==> src/rtl/compare_sweep.sv <==
// compare_sweep
//   Stimulus driver and checker for a 4-bit magnitude comparator. It walks all
//   256 {input1,input2} operand pairs in unsigned or signed mode. Each pair is
//   held for TICK_DIV cycles and then sampled for one cycle. The comparator's
//   one-hot result is checked against an internal golden compare, and
//   eq/gt/lt/error tallies are kept.
//
// Ports
//   MAX10_CLK1_50  in   system clock, rising edge
//   RST            in   synchronous active-high reset
//   start          in   one-cycle pulse, begins a sweep from IDLE or DONE
//   mode           in   0 = unsigned, 1 = signed compare (latched on start)
//   result         in   comparator result: 100 eq, 010 A>B, 001 A<B
//   input1/input2  out  operands A/B driven to the comparator
//   scomp          out  comparator mode {1'b1, latched mode}
//   busy           out  sweep in progress
//   done           out  sweep finished, held until start or RST
//   eq/gt/lt_cnt   out  pairs the comparator reported equal / greater / less
//   err_cnt        out  pairs whose result disagreed with the golden compare
//   first_err      out  {input1,input2} of the first failing pair
module compare_sweep #(
  parameter int TICK_DIV = 25_000_000
) (
  input  logic       MAX10_CLK1_50,
  input  logic       RST,
  input  logic       start,
  input  logic       mode,
  input  logic [2:0] result,
  output logic [3:0] input1,
  output logic [3:0] input2,
  output logic [1:0] scomp,
  output logic       busy,
  output logic       done,
  output logic [8:0] eq_cnt,
  output logic [8:0] gt_cnt,
  output logic [8:0] lt_cnt,
  output logic [8:0] err_cnt,
  output logic [7:0] first_err
);

  localparam int CNT_W = (TICK_DIV > 1) ? $clog2(TICK_DIV) : 1;
  localparam logic [CNT_W-1:0] SETTLE_RELOAD = CNT_W'(TICK_DIV - 1);

  typedef enum logic [1:0] {S_IDLE, S_SETTLE, S_CHECK, S_DONE} state_t;

  state_t           r_state;
  state_t           w_next;
  logic             r_mode;
  logic [7:0]       r_pair;
  logic [CNT_W-1:0] r_settle;
  logic [8:0]       r_eq;
  logic [8:0]       r_gt;
  logic [8:0]       r_lt;
  logic [8:0]       r_err;
  logic [7:0]       r_first_err;

  logic             w_launch;
  logic             w_last;
  logic [2:0]       w_golden;
  logic             w_mismatch;

  // Golden compare. The operands are widened to 5 bits so that a single signed
  // comparison handles both modes: zero-extend for unsigned, sign-extend for signed.
  function automatic logic [2:0] golden_cmp(input logic [3:0] a,
                                            input logic [3:0] b,
                                            input logic       is_signed);
    logic signed [4:0] sa;
    logic signed [4:0] sb;
    sa = is_signed ? {a[3], a} : {1'b0, a};
    sb = is_signed ? {b[3], b} : {1'b0, b};
    if (sa == sb)     return 3'b100;
    else if (sa > sb) return 3'b010;
    else              return 3'b001;
  endfunction

  assign w_launch   = start && ((r_state == S_IDLE) || (r_state == S_DONE));
  assign w_last     = (r_pair == 8'hFF);
  assign w_golden   = golden_cmp(r_pair[7:4], r_pair[3:0], r_mode);
  assign w_mismatch = (result != w_golden);

  always_ff @(posedge MAX10_CLK1_50) begin
    if (RST) r_state <= S_IDLE;
    else     r_state <= w_next;
  end

  always_comb begin
    w_next = r_state;
    case (r_state)
      S_IDLE, S_DONE: if (start)            w_next = S_SETTLE;
      S_SETTLE:       if (r_settle == '0)   w_next = S_CHECK;
      S_CHECK:        w_next = w_last ? S_DONE : S_SETTLE;
      default:        w_next = S_IDLE;
    endcase
  end

  always_ff @(posedge MAX10_CLK1_50) begin
    if (RST) begin
      r_mode      <= 1'b0;
      r_pair      <= 8'h00;
      r_settle    <= '0;
      r_eq        <= 9'd0;
      r_gt        <= 9'd0;
      r_lt        <= 9'd0;
      r_err       <= 9'd0;
      r_first_err <= 8'h00;
    end else if (w_launch) begin
      r_mode      <= mode;
      r_pair      <= 8'h00;
      r_settle    <= SETTLE_RELOAD;
      r_eq        <= 9'd0;
      r_gt        <= 9'd0;
      r_lt        <= 9'd0;
      r_err       <= 9'd0;
      r_first_err <= 8'h00;
    end else if (r_state == S_SETTLE) begin
      if (r_settle != '0) r_settle <= r_settle - 1'b1;
    end else if (r_state == S_CHECK) begin
      case (result)
        3'b100:  r_eq <= r_eq + 9'd1;
        3'b010:  r_gt <= r_gt + 9'd1;
        3'b001:  r_lt <= r_lt + 9'd1;
        default: ;
      endcase
      if (w_mismatch) begin
        r_err <= r_err + 9'd1;
        if (r_err == 9'd0) r_first_err <= r_pair;
      end
      // A single 8-bit increment steps input2 and carries into input1 on F->0.
      if (!w_last) begin
        r_pair   <= r_pair + 8'd1;
        r_settle <= SETTLE_RELOAD;
      end
    end
  end

  assign input1    = r_pair[7:4];
  assign input2    = r_pair[3:0];
  assign scomp     = {1'b1, r_mode};
  assign busy      = (r_state == S_SETTLE) || (r_state == S_CHECK);
  assign done      = (r_state == S_DONE);
  assign eq_cnt    = r_eq;
  assign gt_cnt    = r_gt;
  assign lt_cnt    = r_lt;
  assign err_cnt   = r_err;
  assign first_err = r_first_err;

endmodule

==> config.mk <==
export PLATFORM = ihp-sg13g2
export DESIGN_NAME = compare_sweep
export DESIGN_NICKNAME = d
export VERILOG_FILES = /design/src/rtl/compare_sweep.sv
export SDC_FILE = /design/constraint.sdc
export NUM_CORES = 1
export LEC_CHECK = 0
export BUFFER_PORTS_ARGS = -buffer_cell sg13g2_buf_4
export CAP_MARGIN = 15
export CORE_MARGIN = 17
export CORE_UTILIZATION = 45
export DETAILED_ROUTE_END_ITERATION = 6
export GPL_TIMING_DRIVEN = 0
export PLACE_DENSITY_LB_ADDON = 0.08
export SYNTH_ARGS = -nofsm -noshare
export SYNTH_HDL_FRONTEND = slang
export SYNTH_SLANG_ARGS = --single-unit
export TNS_END_PERCENT = 5
==> constraint.sdc <==
create_clock -name MAX10_CLK1_50 -period 4.5 [get_ports MAX10_CLK1_50]
set_input_delay 0.45 -clock MAX10_CLK1_50 [delete_from_list [all_inputs] [get_ports MAX10_CLK1_50]]
set_output_delay 0.45 -clock MAX10_CLK1_50 [all_outputs]
set_load 0.005 [all_outputs]
==> key figures <==
Worst setup path
  – Arrival time worst endpoint: 1.61 ns
  – Crit Path Category: register to primary output
  – Critical path's top delay family: buffers and inverters
  – Critical path buffer and inverter count: 6
  – CP Cell Sequence: inv_1 -> nand2_1 -> buf_1 -> buf_1 -> buf_1 -> buf_1 -> nand2_1 -> buf_4
  – Data required time of the critical path: roughly 4.1 ns
  – Delay of the slowest cell on the worst path: about 0.23 ns
  – Crit-path most repeated cell: sg13g2_buf_1
  – Critical-path maximum fanout: 8
  – Startpoint types: register
  – Critical Path Sink Type: primary output
  – Crit-path slowest cell: sg13g2_dfrbpq_1

Synthesis
  – Share of synthesized cell area in and, or, nand and nor gates: about 28%
  – Fraction of synthesized area in multiplexers: about 4.2%
  – Number of warning messages in the yosys log: 1
  – Flip-flop and latch count after synthesis: 80
  – Xor/xnor share of the synthesized area: just under 7%
  – Main synth FF type: sg13g2_dfrbpq_1
  – Number of standard cells after synthesis: 506
  – Combinational family with the most area after synthesis: simple AND/OR/NAND/NOR gates
  – Synthesized-area fraction occupied by ao, oa, aoi and oai cells: 7.05%
  – Average size of a mapped cell: about 16 µm²
  – Unique masters post-synth: 32
  – Portion of the post-synthesis area used by sequential elements: between 40% and 50%
  – Netlist Area Pre-Place: a little over 0.008 mm²

Power and ir drop
  – Leakage Power: approximately 520 nW
  – Share of power burned in registers: between 60% and 70%
  – Portion of total power attributed to combinational logic: around 8.5%
  – Sw frac: about 18%
  – Peak supply drop: 2.02 mV
  – Fraction of power consumed by the clock network: between 20% and 30%
  – Int Pwr: between 1 and 1.5 mW
  – PwrDens: 157 mW/mm²
  – Net Sw Power: around 280 µW

Clocking
  – Clock root cell: sg13g2_buf_4
  – Num CTS Buffers: 17
  – Number of cells upsized or downsized after cts: 0
  – Later-pin clock latency in the skew report: between 0.3 and 0.4 ns
  – Maximum number of buffers from clock root to sink: 2
  – Hold buffer count at CTS: 0
  – Worst-path clk slew: ~0.03 ns
  – Buffers inserted during post-CTS setup optimization: 0
  – Htree depth: 4
  – Number of sinks on the clock net: 80
  – CTS tree: done

Die
  – Height of the chip: 168 µm
  – Placeable Area: around 0.018 mm²
  – Initial Utilization: between 40% and 50%
  – Die ar.: 0.0284 mm²
  – Die extent in x: 168 µm
  – Placement Rows: 35
  – Tapcell count: 0
  – Top Ports: 63

Layout
  – Commonest non-fill, non-tap cell in the layout: sg13g2_tiehi
  – Final net count: between 600 and 700
  – Layout fillers: about 1,000
  – Antenna diode count: 0
  – Area Growth Syn to Fin: 24.5%
  – Utilization after layout: 57.1%
  – Highest-count cells in the layout ignoring fill and taps: sg13g2_tiehi, sg13g2_dfrbpq_1, sg13g2_nor2_1
  – Share of cells above drive strength 1: between 10 and 15%

Outcome
  – Failing checks: fanout limit
  – Outcome: finished, violations left

STA
  – Max Fclk: 485 MHz
  – Total count of max-transition violations in the final report: 0
  – Number of max-fanout violations in the final report: 1
  – Final Cycle Share: 45.8%
  – RSZ-0062 raised after global routing: no
  – Transition at the pin with the smallest max-transition slack: 0.351 ns
  – Final-layout worst hold slack: around 0.27 ns
  – Maximum clock skew at final layout: approximately 0.013 ns
  – Accumulated negative setup slack: 0 ns
  – Slew margin rel.: approximately 86%
  – Number of setup violations in the final report: 0
  – Number of hold violations in the final report: 0
  – Minimum clock period after layout: 2.06 ns

Placement
  – Post-DP HPWL: roughly 12,000 µm
  – Gp weighted congestion: roughly 0.48
  – Number of buffer cells added on primary ports: 60

Routing
  – DRC violation total after the first TritonRoute iteration: roughly 210
  – Number of routed nets with antenna violations: 0
  – Drt pass-1 iters: 4
  – Total wirelength of the detailed-routed design: between 15,000 and 20,000 µm
  – Via total after detailed routing: around 3.8k
  – Via-per-instance ratio: between 5 and 6
  – Routed len/inst: between 20 and 25 µm
  – DRC: 0

Global routing
  – Antenna violations before repair: 0
  – Total track usage: between 7 and 8%
  – Maximum number of pins on one net before global-route repair: 17
  – Global-route wire length before repair: 24,600 µm
  – Grt ovf: 0
  – Number of global-route vias before repair: about 3.9k

Min path
  – Worst min-delay path category: primary input to register

Flow run
  – Number of max-cap violations: 0
synthesized netlist by cell type (all sizes together) (10+ instances only):
library cell	instances	area, µm²
a21oi	34	314
xnor2	13	189
xor2	26	377
buf	36	339
and2	29	263
nand2	30	218
nand2b	13	118
nor2	74	537
dfrbpq	80	3920
nor4	15	174
inv	21	114
o21ai	18	163
nand4	10	109
nand3	22	200
nor3	28	276
mux2	19	345
worst register-to-register path: cells and delay by family, from the launching register on:
family / cells / stage delay (ns)
flops: 1 / 0.22
buf+inv: 7 / 1.21
simple gates: 4 / 0.43
cells by family after synthesis:
group | Yosys count
AOI/OAI and AO/OA | 59
DFF | 80
xor gates and xnor gates | 39
and+or+nand+nor | 251
buffers and inverters | 57
other | 1
muxes | 19
per-layer routing:
metal,routed length (µm),global-route usage (%)
Metal2,8460,19.9
Metal3,6280,11.1
Metal4,307,0
Metal5,0,0
path summary, 6_finish.rpt:
kind | slack, ns | startpoint | cells after the start | endpoint
min reg2reg | 0.31 | r_settle[6] | 2 | r_settle[6]
min | 0.27 | RST | 2 | r_settle[21]
max | 2.44 | r_state[1] | 8 | busy
max reg2reg | 2.51 | r_state[0] | 11 | gt_cnt[8]
power by group through the flow:
| stage | Combinational, mW | Sequential (mW) | Clock (mW) |
|---|---|---|---|
| CTS | 0.133 | 1.00 | 0.465 |
| detailed placement | 0.133 | 1.01 | 0 |
| global placement | 0.122 | 1.01 | 0 |
| global route | 0.151 | 1.00 | 0.496 |
| floorplan | 0.0943 | 1.01 | 0 |
| finish | 0.134 | 1.00 | 0.449 |
area by class of cell:
class	count	area [µm²]	share of cell area, %
Inverter	21	114	1.13
Buffer	36	339	3.35
Timing Repair Buffer	80	1020	10.0
Multi-Input combinational cell	368	3750	37.1
Tie cell	81	588	5.81
Sequential cell	80	3920	38.7
Clock buffer	17	392	3.87
stage by stage:
step	std cells	power, mW	setup slack [ns]	cell area [µm²]
2_1_floorplan	586	1.10	3.06	8710
3_3_place_gp	646	1.13	2.80	9580
3_5_place_dp	666	1.14	2.30	9730
4_1_cts	683	1.60	2.41	10100
5_1_grt	683	1.65	2.26	10100
6_report	683	1.58	2.44	10100
sequential cells by signal (all words and copies together), names as in the netlist:
register and flops:
err_cnt 9, eq_cnt 9, r_settle 25, r_pair 8, lt_cnt 9, r_mode 1
r_state 2, first_err 8, gt_cnt 9
Note: power is estimated with default switching activity, not from simulation.
